`config.mk`:
```
export PLATFORM = asap7
export DESIGN_NAME = upc_scan_receiver_flat
export DESIGN_NICKNAME = d
export VERILOG_FILES = /design/src/rtl/upc_scan_receiver_if.sv /design/src/rtl/upc_scan_receiver.sv /design/src/flat_wrapper.sv
export SDC_FILE = /design/constraint.sdc
export NUM_CORES = 1
export LEC_CHECK = 0
export ABC_AREA = 1
export BUFFER_PORTS_ARGS = -buffer_cell BUFx3_ASAP7_75t_R
export CAP_MARGIN = 20
export CORE_MARGIN = 1.2
export CORE_UTILIZATION = 30
export CORNER = BC
export CTS_BUF_LIST = BUFx16f_ASAP7_75t_R
export DETAILED_ROUTE_END_ITERATION = 8
export GPL_ROUTABILITY_DRIVEN = 0
export GPL_TIMING_DRIVEN = 1
export PLACE_DENSITY_LB_ADDON = 0.08
export SLEW_MARGIN = 30
export SYNTH_ARGS = -nofsm -noshare
export SYNTH_HDL_FRONTEND = slang
export SYNTH_SLANG_ARGS = --single-unit
```
`constraint.sdc`:
```
# times in ps, capacitances in fF
create_clock -name clk -period 208 [get_ports clk]
set_clock_uncertainty 10 [all_clocks]
set_input_delay 52 -clock clk [delete_from_list [all_inputs] [get_ports clk]]
set_output_delay 52 -clock clk [all_outputs]
set_load 1 [all_outputs]
```
`src/rtl/upc_scan_receiver_if.sv`:
```
// upc_scan_receiver_if: scanner line and decoded-item bus of the checkout scan front end.
//   scan_in     serial scanner line, idle high (driven by the scanner/master)
//   U, P, C, M  last accepted item code and mark bit
//   code_valid  1-cycle pulse when U,P,C,M are loaded
//   frame_err   1-cycle pulse when a frame is rejected
//   have_code   level, set once any frame has been accepted since reset
interface upc_scan_receiver_if;
    logic scan_in;
    logic U;
    logic P;
    logic C;
    logic M;
    logic code_valid;
    logic frame_err;
    logic have_code;
    modport master (output scan_in, input U, P, C, M, code_valid, frame_err, have_code);
    modport slave (input scan_in, output U, P, C, M, code_valid, frame_err, have_code);
endinterface

```
`src/rtl/upc_scan_receiver.sv`:
```
// upc_scan_receiver: samples 7-bit scanner frames, validates them and holds the last good U,P,C,M code.
//   clk    system clock, rising edge
//   reset  synchronous, active-high; aborts any frame in progress
//   bus    slave side of upc_scan_receiver_if (scan_in in; U,P,C,M, code_valid, frame_err, have_code out)
module upc_scan_receiver #(
    parameter int BIT_CYCLES = 4,
    parameter bit PARITY_ODD = 1'b1
) (
    input logic clk,
    input logic reset,
    upc_scan_receiver_if.slave bus
);
    typedef enum logic [2:0] {IDLE, START, DATA, PARITY, STOP} state_t;
    localparam int CW = $clog2(BIT_CYCLES);
    state_t r_state, w_next;
    logic r_s1, r_s2, r_s_prev;
    logic [CW-1:0] r_cnt, w_cnt;
    logic [1:0] r_idx, w_idx;
    logic [3:0] r_data, w_data;
    logic r_par, w_par;
    logic [3:0] r_upcm;
    logic r_valid, r_err, r_have;
    logic w_half, w_full, w_good, w_load, w_err;
    assign w_half = r_cnt == CW'(BIT_CYCLES / 2 - 1);
    assign w_full = r_cnt == CW'(BIT_CYCLES - 1);
    // r_data holds {U,P,C,M}; the stop sample is the live synchronized line
    assign w_good = r_s2 && ((^{r_data, r_par}) == PARITY_ODD)
                    && r_data[3:1] != 3'b010 && r_data[3:1] != 3'b111;
    always_comb begin
        w_next = r_state;
        w_cnt = r_cnt + 1'b1;
        w_idx = r_idx;
        w_data = r_data;
        w_par = r_par;
        w_load = 1'b0;
        w_err = 1'b0;
        case (r_state)
            IDLE: begin
                w_cnt = '0;
                // r_s_prev tracks the line in every state, so a line already low on return to IDLE is not an edge
                if (!r_s2 && r_s_prev) w_next = START;
            end
            START: if (w_half) begin
                w_cnt = '0;
                w_idx = '0;
                w_next = r_s2 ? IDLE : DATA;
            end
            DATA: if (w_full) begin
                w_cnt = '0;
                w_data = {r_data[2:0], r_s2};
                w_idx = r_idx + 2'd1;
                w_next = r_idx == 2'd3 ? PARITY : DATA;
            end
            PARITY: if (w_full) begin
                w_cnt = '0;
                w_par = r_s2;
                w_next = STOP;
            end
            STOP: if (w_full) begin
                w_next = IDLE;
                w_load = w_good;
                w_err = !w_good;
            end
            default: w_next = IDLE;
        endcase
    end
    always_ff @(posedge clk) begin
        if (reset) begin
            r_s1 <= 1'b1;
            r_s2 <= 1'b1;
            r_s_prev <= 1'b1;
            r_state <= IDLE;
            r_cnt <= '0;
            r_idx <= '0;
            r_data <= '0;
            r_par <= 1'b0;
            r_upcm <= '0;
            r_valid <= 1'b0;
            r_err <= 1'b0;
            r_have <= 1'b0;
        end else begin
            r_s1 <= bus.scan_in;
            r_s2 <= r_s1;
            r_s_prev <= r_s2;
            r_state <= w_next;
            r_cnt <= w_cnt;
            r_idx <= w_idx;
            r_data <= w_data;
            r_par <= w_par;
            r_upcm <= w_load ? r_data : r_upcm;
            r_valid <= w_load;
            r_err <= w_err;
            r_have <= r_have | w_load;
        end
    end
    assign bus.U = r_upcm[3];
    assign bus.P = r_upcm[2];
    assign bus.C = r_upcm[1];
    assign bus.M = r_upcm[0];
    assign bus.code_valid = r_valid;
    assign bus.frame_err = r_err;
    assign bus.have_code = r_have;
endmodule

```
`src/flat_wrapper.sv`:
```
// flat-port wrapper written by rule: the top's interface ports become plain ports
module upc_scan_receiver_flat 
#(
    parameter int BIT_CYCLES = 4,
    parameter bit PARITY_ODD = 1'b1
)
  (clk, reset, bus_scan_in, bus_U, bus_P, bus_C, bus_M, bus_code_valid, bus_frame_err, bus_have_code);
  upc_scan_receiver_if bus_i ();
  input logic clk;
  input logic reset;
  input wire logic [$bits(bus_i.scan_in)-1:0] bus_scan_in;
  output wire logic [$bits(bus_i.U)-1:0] bus_U;
  output wire logic [$bits(bus_i.P)-1:0] bus_P;
  output wire logic [$bits(bus_i.C)-1:0] bus_C;
  output wire logic [$bits(bus_i.M)-1:0] bus_M;
  output wire logic [$bits(bus_i.code_valid)-1:0] bus_code_valid;
  output wire logic [$bits(bus_i.frame_err)-1:0] bus_frame_err;
  output wire logic [$bits(bus_i.have_code)-1:0] bus_have_code;
  assign bus_i.scan_in = bus_scan_in;
  assign bus_U = bus_i.U;
  assign bus_P = bus_i.P;
  assign bus_C = bus_i.C;
  assign bus_M = bus_i.M;
  assign bus_code_valid = bus_i.code_valid;
  assign bus_frame_err = bus_i.frame_err;
  assign bus_have_code = bus_i.have_code;
  upc_scan_receiver #(.BIT_CYCLES(BIT_CYCLES), .PARITY_ODD(PARITY_ODD)) u_core (.clk(clk), .reset(reset), .bus(bus_i));
endmodule
```
== Word-level counts from Yosys, hierarchy flattened ==
Cells that the tools add are included.

* Add/sub/neg operators: 2
* Bitwise logic cells: 3
* Mux-type cells: 16
* Reduce and logical (&&, ||, !) cells: 15
* Equality and inequality tests: 14

{| class="wikitable"
|+ Operators by type and width
! kind !! count
|-
| 3-bit 2-to-1 mux || 5
|-
| 3-bit one-hot mux with 5 select lines || 1
|-
| 2-bit 2-to-1 mux || 5
|-
| 2-bit by 1-bit != test with 1-bit output, second input constant || 5
|-
| 3-bit by 2-bit == test with 1-bit output, second input constant || 2
|-
| 2-bit one-hot mux with 3 select lines || 1
|-
| 5-bit AND reduction || 1
|-
| 5-bit parity || 1
|-
| 2-bit by 1-bit adder with 2-bit output, second input constant || 2
|-
| 2-bit == test, second input constant || 2
|-
| 1-bit logical AND || 4
|-
| 2-bit one-hot mux with 2 select lines || 1
|-
| 2-bit AND reduction || 2
|-
| 3-bit by 1-bit == test with 1-bit output, second input constant || 1
|-
| 3-bit == test, second input constant || 1
|-
| 3-bit zero test || 1
|-
| 1-bit 2-to-1 mux || 3
|-
| 3-bit by 2-bit != test with 1-bit output, second input constant || 1
|-
| 3-bit != test, second input constant || 1
|-
| 3-bit AND reduction || 1
|-
| 3-bit OR reduction || 1
|-
| 2-bit by 1-bit == test with 1-bit output, second input constant || 1
|-
| 1-bit zero test || 2
|-
| 1-bit inverter || 2
|-
| other kinds (3) || 3
|}

* Bits in registers: 22
* Output and inout bits: 7
* Input port bits: 3
* Logic and storage cells: 62

== Depth between registers and ports, before layout ==
Gate-level depths: netlist of the first run.

* Depth in word-level cells: 7
* Mapped depth: 6
* Depth with buffers taken out: 6

== Worst setup path before layout of the first run ==
Ideal clock, no wire load.

* Path type: register to register
* From: reg u_core.r_data[1]
* To: reg u_core.r_upcm[0]
* Data arrival time: 157.8 ps
* Path slack: 24.8 ps
* Stages on the path, launching flop included: 7
* Period minus slack after synthesis: 183.2 ps
* Library setup time: 15.4 ps
* Path buffers: 0
* Required time: 182.6 ps
* Cell sequence: DFFHQNx1 -> XOR2x1 -> XNOR2x2 -> NAND2x2 -> NAND3x2 -> AND2x2 -> NOR2x2

* Cells in the longest elaborated chain, start to end: 6
* Elaborated cells on any way between the ends: 8
* Those cells by class: 2 x eq/ne; 2 x mux; 4 x reduce/logical

{| class="wikitable"
|+ RTL lines
! element !! line !! RTL
|-
| start, declared || upc_scan_receiver.sv:19 || <nowiki>logic [3:0] r_data, w_data;</nowiki>
|-
| start signal, assigned || upc_scan_receiver.sv:88 || <nowiki>r_data <= w_data;</nowiki>
|-
| 5-bit parity || upc_scan_receiver.sv:27 || <nowiki>assign w_good = r_s2 && ((^{r_data, r_par}) == PARITY_ODD)</nowiki>
|-
| 1-bit logical AND || upc_scan_receiver.sv:27 ||
|-
| 1-bit logical AND || upc_scan_receiver.sv:28 || <nowiki>&& r_data[3:1] != 3'b010 && r_data[3:1] != 3'b111;</nowiki>
|-
| 1-bit logical AND (*) || upc_scan_receiver.sv:28 ||
|-
| 1-bit 2-to-1 mux (*) || upc_scan_receiver.sv:59 || <nowiki>STOP: if (w_full) begin</nowiki>
|-
| 1-bit 2-to-1 mux (*) || upc_scan_receiver.sv:37 || <nowiki>case (r_state)</nowiki>
|-
| end signal, assigned || upc_scan_receiver.sv:90 || <nowiki>r_upcm <= w_load ? r_data : r_upcm;</nowiki>
|-
| end, declared || upc_scan_receiver.sv:21 || <nowiki>logic [3:0] r_upcm;</nowiki>
|}

Every way passes the cells marked *; elsewhere a longest branch is shown, timed or not.
A chain may end at the register's enable or synchronous reset.

== Final worst setup path of the first run ==
Same ends and word-level chain as after synthesis.

==> results.cfg, run 1 <==
[outcome]
status = complete, no violations

[sta]
maxSlewHeadroom = 0.807
tns_ps = 0
fin_crit_sh = 0.903
finalCriticalPeriod_ps = 188
hold_violations = 0
rsz0062_at_grt = false
drv_slew = 0
max_freq_mhz = 5320
worst_pin_slew_ps = 61.9
finalSetupViolCount = 0

[clocking]
clk_latency_ps = 29
htree_levels = 1
cts_resized = 0
clockBufferDepth = 2
clkSinkCount = 22
root_buffer = BUFx16f
hold_buffers = 0
tritoncts = built
cts_setup_buffers = 0
path_clk_slew_ps = 9
numCtsBuffers = 3

[setup_path]
end_kind = flip-flop
cp-start-kind = flip-flop
worstPathArrival_ps = 199
cp_max_fo = 10
worstSetupPathType = reg2reg
r2r-end = u_core.r_upcm[0]
r2r_setup_slack_ps = 20
worstReg2RegStart = u_core.r_data[1]
worstPathRequired_ps = 219
reg2reg_depth = 6
endpoint = u_core.r_upcm[0]
crit_path_start = u_core.r_data[1]

[route]
routed_wl_um = 248
drc = 0
route.m3.wl_um = 115
first_pass_iters = 2
wl_m4_um = 15
wl_per_cell_um = 1.32
wl_m2_um = 113
drt_iter0_markers = 25
vias_per_cell = 5.12
antenna_left = 0
num_vias = 962

[final_layout]
final_common_cell = INVx1
diodes = 0
drive_above_1_share = 0.287
ff_latch_area_um2 = 6.42
filler_cell_count = 260
syn2layout_area_growth_pct = 20.8
nets = 140
layout_common_cells = INVx1 (24), DFFHQNx1 (22), AO21x1 (11), BUFx3 (10), NAND2x1 (9)
multiInputGateArea_um2 = 8.09

[power_and_ir_drop]
intPower_w = 0.000358
p_per_area_mw_per_mm2 = 26100
p_seq_frac = 0.388
switching_share = 0.278
p_comb_frac = 0.215
power.net_switching_w = 0.000138
peakVddDrop_v = 0.00466
p_leak_nw = 11.9
clkPwrFrac = 0.397
p_total_w = 0.000495

[placement]
numPortBuffers = 9
dp_hpwl_um = 189

[synth]
avgSynthCellArea_um2 = 0.127
yosys_register_bits = 22
synthCells = 124
yosysUniqueCellTypes = 22
yosysWarnings = 1
synth_area_um2 = 15.7
synth_nets = 127
ys_seq_area_frac = 0.409

[grt]
grt_pass1_vias = 900
grt_max_degree = 13
gr-usage-all-layers = 0.0361
grt_overflow = 0
grt_pass1_wl_um = 413

[floorplanning]
chipWidth_um = 9.63
rows = 26
core_area_um2 = 50.4
ioPinCount = 10
die_h_um = 9.63
start_util = 0.311
die-area_um2 = 92.8

[job]
cap_violations = 0

[min_path]
hold_path.class = reg2reg
-- how the worst min path moves through the flow --
stage | from | end | slack, ps | depth (start not counted)
3_5_place_dp | u_core.r_s1 | u_core.r_s2 | 21 | 1
4_1_cts | u_core.r_s1 | u_core.r_s2 | 21 | 1
3_3_place_gp | u_core.r_s1 | u_core.r_s2 | 21 | 1
6_report | u_core.r_s1 | u_core.r_s2 | 21 | 1
5_1_grt | u_core.r_s1 | u_core.r_s2 | 22 | 1
2_1_floorplan | u_core.r_s1 | u_core.r_s2 | 20 | 1
-- cells in the mapped netlist, drive strengths merged --
| library cell | n | share of area |
|---|---|---|
| AND2 | 8 | 0.045 |
| AND3 | 6 | 0.033 |
| AND4 | 1 | 0.0065 |
| AO21 | 11 | 0.061 |
| AO32 | 1 | 0.0074 |
| AOI21 | 5 | 0.037 |
| AOI22 | 1 | 0.0093 |
| BUF | 2 | 0.0093 |
| DFFHQN | 22 | 0.41 |
| INV | 24 | 0.067 |
| NAND2 | 10 | 0.059 |
| NAND3 | 2 | 0.029 |
| NOR2 | 12 | 0.082 |
| OA21 | 8 | 0.052 |
| OA211 | 1 | 0.0074 |
| OAI21 | 5 | 0.037 |
| OR2 | 1 | 0.0056 |
| XNOR2 | 1 | 0.010 |
| XOR2 | 3 | 0.033 |
-- worst max-delay path, stage by stage (launching register included) --
cell,delay (ps)
DFFHQNx1,50
XOR2x1,26
XNOR2x2,31
NAND2x2,12
NAND3x2,17
AND2x2,24
NOR2x2,7
-- kinds of logic after synthesis --
family | after synthesis | share of synthesized area
compound gates | 32 | 0.212
simple gates | 40 | 0.260
xor+xnor | 4 | 0.0436
flops | 22 | 0.409
buf+inv | 26 | 0.0761
-- through the flow --
step / setup WS, ps / std cells / utilization / cell area [um^2] / hold WS [ps]
floorplan: 24.8 / 124 / - / 15.7 / 20.4
global placement: 20.7 / 184 / 0.356 / 17.9 / 20.6
detailed placement: 17.4 / 184 / 0.356 / 17.9 / 21.1
CTS: 20.1 / 188 / 0.376 / 19.0 / 21.4
global route: 14.4 / 188 / 0.376 / 19.0 / 22.4
finish: 20.1 / 188 / 0.376 / 19.0 / 21.2
-- metal layers --
metal,global-route usage,up-vias,share of wire
M4,0.0135,4,0.060
M2,0.0867,520,0.46
M5,0.0145,0,0.016
M3,0.0624,29,0.46
M1,-,409,-
M6,0,0,0
M7,0,-,0
-- power by group through the flow --
stage / Sequential (W) / Clock (W) / Combinational, W
4_1_cts: 0.000192 / 0.000200 / 0.000106
2_1_floorplan: 0.000194 / 0 / 0.0000973
3_5_place_dp: 0.000196 / 0 / 0.000105
3_3_place_gp: 0.000196 / 0 / 0.000106
6_report: 0.000192 / 0.000197 / 0.000106
5_1_grt: 0.000193 / 0.000204 / 0.000111
-- cell type report --
cell class / count / share of cell area
Sequential cell: 22 / 0.338
Clock buffer: 3 / 0.0507
Multi-Input combinational cell: 76 / 0.427
Inverter: 24 / 0.0553
Tap cell: 52 / 0.0799
Clock inverter: 1 / 0.00307
Timing Repair Buffer: 10 / 0.0461
-- registers in the layout (all words and copies together) (netlist names), 2 cells and up --
register        count
u_core.r_idx        2
u_core.r_state      3
u_core.r_upcm       4
u_core.r_cnt        2
u_core.r_data       4
No activity file was read; power rests on OpenSTA's default activity.
==> inputs of run 2 (changes only) <==
--- a/config.mk
+++ b/config.mk
@@ -14,7 +14,7 @@
 export CTS_BUF_LIST = BUFx16f_ASAP7_75t_R
 export DETAILED_ROUTE_END_ITERATION = 8
 export GPL_ROUTABILITY_DRIVEN = 0
-export GPL_TIMING_DRIVEN = 1
+export GPL_TIMING_DRIVEN = 0
 export PLACE_DENSITY_LB_ADDON = 0.08
 export SLEW_MARGIN = 30
 export SYNTH_ARGS = -nofsm -noshare
==> run 2 against run 1 <==
Compared with the run above: core utilization is 0.058 points lower; non-clock buffer count stayed put; via count is 1.7% higher; first-iteration DRC count is 84% lower; clock power hardly changed; cell area is 0.15% lower; register-to-register slack hardly changed; combinational power hardly changed; die area stayed put; critical path depth stayed put; sequential share of layout area is 0.052 points higher; total power is 0.14% higher.
==> results.cfg, run 2 (same netlist as run 1, synthesis figures left out) <==
[outcome]
status = complete, no violations

[route]
wl_m4_um = 21
route.m3.wl_um = 102
num_vias = 978
first_pass_iters = 2
routed_wl_um = 234
wl_per_cell_um = 1.24
drt_iter0_markers = 4
vias_per_cell = 5.20
drc = 0
wl_m2_um = 103
antenna_left = 0

[floorplanning]
die_h_um = 9.63
die-area_um2 = 92.8
chipWidth_um = 9.63
rows = 26
ioPinCount = 10
start_util = 0.311
core_area_um2 = 50.4

[clocking]
root_buffer = BUFx16f
clk_latency_ps = 29
hold_buffers = 0
cts_setup_buffers = 0
clkSinkCount = 22
numCtsBuffers = 3
clockBufferDepth = 2
htree_levels = 1
tritoncts = built
cts_resized = 0
path_clk_slew_ps = 9

[sta]
max_freq_mhz = 5340
worst_hold_slack_ps = 21.2
worst_pin_slew_ps = 43.8
fin_crit_sh = 0.901
rsz0062_at_grt = false
hold_violations = 0
finalSetupViolCount = 0
maxSlewHeadroom = 0.863
drv_slew = 0
tns_ps = 0
finalCriticalPeriod_ps = 187

[setup_path]
cp-start-kind = flip-flop
worstPathArrival_ps = 199
worstSetupPathType = reg2reg
cp_max_fo = 10
end_kind = flip-flop
worstPathRequired_ps = 219

[final_layout]
top_regs = u_core.r_data: 4 flops, u_core.r_upcm: 4 flops, u_core.r_state: 3 flops
drive_above_1_share = 0.287
filler_cell_count = 250
layout_common_cells = INVx1 (24), DFFHQNx1 (22), AO21x1 (11), NAND2x1 (9)
final_core_util = 0.376
nets = 140
diodes = 0
syn2layout_area_growth_pct = 20.6
final_common_cell = INVx1

[grt]
gr-usage-all-layers = 0.0350
grt_pass1_wl_um = 406
grt_overflow = 0
grt_max_degree = 13
grt_pass1_vias = 944

[power_and_ir_drop]
p_comb_frac = 0.214
p_per_area_mw_per_mm2 = 26200
intPower_w = 0.000357
p_seq_frac = 0.387
p_total_w = 0.000496
switching_share = 0.280
peakVddDrop_v = 0.00480
power.net_switching_w = 0.000139
clkPwrFrac = 0.399
p_leak_nw = 11.8

[min_path]
hold_path.class = reg2reg

[placement]
numPortBuffers = 8
dp_hpwl_um = 177

[job]
cap_violations = 0
-- run 2: cell types whose count changed in the layout (fill, tap and decap cells not counted) --
cell   before  now
BUFx2       0    2
BUFx3      10    8
-- run 2: worst max-delay path, cell delays in order (launching register included) --
cell and delay, ps:
DFFHQNx1 48, XOR2x1 25, XNOR2x2 31, NAND2x2 12, NAND3x2 18, AND2x2 25, NOR2x2 7
-- run 2: routing by layer --
| metal | vias to the layer above | part of all wire | track usage |
|---|---|---|---|
| M7 | - | 0 | 0 |
| M6 | 0 | 0 | 0 |
| M5 | 0 | 0.026 | 0.0145 |
| M4 | 7 | 0.090 | 0.0176 |
| M3 | 34 | 0.44 | 0.0590 |
| M2 | 527 | 0.44 | 0.0813 |
| M1 | 410 | - | - |
-- run 2: power groups by stage --
stage	Combinational [W]	Clock, W	Sequential [W]
5_1_grt	0.000110	0.000203	0.000193
2_1_floorplan	0.0000973	0	0.000194
4_1_cts	0.000106	0.000200	0.000192
3_3_place_gp	0.000105	0	0.000196
6_report	0.000106	0.000198	0.000192
3_5_place_dp	0.000105	0	0.000196
-- run 2: layout make-up --
type	count	area, um^2	area share
Inverter	24	1.05	0.0554
Multi-Input combinational cell	76	8.09	0.427
Tap cell	52	1.52	0.0801
Sequential cell	22	6.42	0.339
Timing Repair Buffer	8	0.700	0.0370
Clock buffer	3	0.962	0.0508
Clock inverter	1	0.0583	0.00308
Buffer	2	0.146	0.00770
-- run 2: through the flow --
stage / instance area, um^2 / worst slack (ps) / cells
6_report: 18.9 / 20.6 / 188
5_1_grt: 18.9 / 13.8 / 188
4_1_cts: 18.9 / 20.2 / 188
3_5_place_dp: 17.9 / 15.8 / 184
3_3_place_gp: 17.9 / 17.1 / 184
2_1_floorplan: 15.7 / 24.8 / 124
-- run 2: worst paths after layout --
path / cells after the start / from / to / slack [ps]
min: 1 / u_core.r_s1 / u_core.r_s2 / 21
max: 6 / u_core.r_data[1] / u_core.r_upcm[0] / 21
min reg2reg: 1 / u_core.r_s1 / u_core.r_s2 / 21
max reg2reg: 6 / u_core.r_data[1] / u_core.r_upcm[0] / 21
==> inputs of run 3 (changes only) <==
--- a/config.mk
+++ b/config.mk
@@ -8,6 +8,7 @@
 export ABC_AREA = 1
 export BUFFER_PORTS_ARGS = -buffer_cell BUFx3_ASAP7_75t_R
 export CAP_MARGIN = 20
+export CORE_ASPECT_RATIO = 1.75
 export CORE_MARGIN = 1.2
 export CORE_UTILIZATION = 30
 export CORNER = BC
==> run 3 against run 2 <==
Compared with the run above: sequential power about the same; die area up 1.5%; register-to-register slack barely moved; non-clock buffer count unchanged; worst setup slack better by 1.2 ps; final cell count increased by 8.5%; critical endpoint is now u_core.r_upcm[2].
==> results.cfg, run 3 (same netlist as run 1, synthesis figures left out) <==
[setup_path]
crit_slowest_cell = DFFHQNx1
crit_path_start = u_core.r_data[1]
worstPathArrival_ps = 196
crit_buf_inv = 0
cp-start-kind = flip-flop
cp_max_fo = 10
r2r_setup_slack_ps = 22
worstPathRequired_ps = 218
path_cells = XOR2x1, XNOR2x2, NAND2x2, NAND3x2, AND2x2, NOR2x2
worstSetupPathType = reg2reg
worstReg2RegStart = u_core.r_data[1]
cpLargestDelayFamily = simple AND/OR/NAND/NOR gates
max_stage_delay_ps = 48
end_kind = flip-flop

[grt]
grt_pass1_vias = 954
gr-usage-all-layers = 0.0344
grt_overflow = 0
grt_max_degree = 14
grt_pass1_wl_um = 399

[power_and_ir_drop]
switching_share = 0.279
p_seq_frac = 0.385
p_comb_frac = 0.212
clkPwrFrac = 0.402
p_total_w = 0.000496
p_leak_nw = 11.9
power.net_switching_w = 0.000138
peakVddDrop_v = 0.00972
intPower_w = 0.000358
p_per_area_mw_per_mm2 = 25600

[final_layout]
nets = 140
layout_common_cells = INVx1 (24), DFFHQNx1 (22), AO21x1 (11), NAND2x1 (9)
drive_above_1_share = 0.287
final_common_cell = INVx1
top_regs = u_core.r_data: 4 flops, u_core.r_upcm: 4 flops, u_core.r_state: 3 flops
ff_latch_area_um2 = 6.42
diodes = 0
syn2layout_area_growth_pct = 23.7
final_core_util = 0.392
multiInputGateArea_um2 = 8.09
final_cell_area_um2 = 19.4
filler_cell_count = 266

[clocking]
path_clk_slew_ps = 9
htree_levels = 1
clk_latency_ps = 29
clkSinkCount = 22
cts_setup_buffers = 0
cts_resized = 0
tritoncts = built
clockBufferDepth = 2
root_buffer = BUFx16f
hold_buffers = 0
numCtsBuffers = 3

[sta]
drv_slew = 0
finalSetupViolCount = 0
hold_violations = 0
worst_hold_slack_ps = 21.4
tns_ps = 0
max_freq_mhz = 5370
rsz0062_at_grt = false
worst_pin_slew_ps = 44.0
maxSlewHeadroom = 0.863
finalCriticalPeriod_ps = 186
fin_crit_sh = 0.895

[floorplanning]
core_area_um2 = 49.6
start_util = 0.317
ioPinCount = 10
chipWidth_um = 7.87
die-area_um2 = 94.2
rows = 34
die_h_um = 12.0

[outcome]
status = complete, no violations

[route]
first_pass_iters = 2
routed_wl_um = 235
route.m3.wl_um = 128
wl_m2_um = 89
wl_per_cell_um = 1.15
antenna_left = 0
wl_m4_um = 7
drc = 0
vias_per_cell = 4.53
num_vias = 925
drt_iter0_markers = 10

[placement]
post_dp_cell_area_um2 = 18.4
dp_hpwl_um = 192
numPortBuffers = 8

[min_path]
hp-start = u_core.r_s1
hold_path.class = reg2reg

[job]
cap_violations = 0
run 3: worst reg2reg max path, delay by kind of cell, from the launching register on:
family / cells / stage delay, ps
XOR/XNOR: 2 / 56
flip-flops: 1 / 48
AND/OR/NAND/NOR: 4 / 63
run 3: final cells by class:
cell class | count | area share
Sequential cell | 22 | 0.330
Inverter | 24 | 0.0541
Timing Repair Buffer | 8 | 0.0360
Multi-Input combinational cell | 76 | 0.417
Buffer | 2 | 0.00751
Clock buffer | 3 | 0.0495
Clock inverter | 1 | 0.00375
Tap cell | 68 | 0.102
run 3: power groups by stage:
stage | registers [W] | clock network [W] | logic, W
after floorplan | 0.000194 | 0 | 0.0000973
after global placement | 0.000196 | 0 | 0.000106
after detailed placement | 0.000196 | 0 | 0.000106
after CTS | 0.000192 | 0.000202 | 0.000106
after global routing | 0.000192 | 0.000207 | 0.000110
final | 0.000191 | 0.000200 | 0.000105
run 3: worst paths after layout:
check | endpoint | cells past startpoint
setup / recovery | u_core.r_upcm[2] | 6
hold / removal | u_core.r_s2 | 1
hold reg to reg | u_core.r_s2 | 1
setup reg to reg | u_core.r_upcm[2] | 6
run 3: stage by stage:
stage               cells  worst slack (ps)
detailed placement    200              16.6
floorplan             124              24.8
CTS                   204              20.2
global placement      200              16.9
finish                204              21.8
global route          204              16.3
run 3: metal layers:
metal,share of wire,GRT usage,up-vias
M4,0.030,0.00995,14
M6,0,0,0
M1,-,-,410
M2,0.38,0.0610,479
M7,0,0,-
M5,0.043,0.0197,0
M3,0.54,0.0760,22
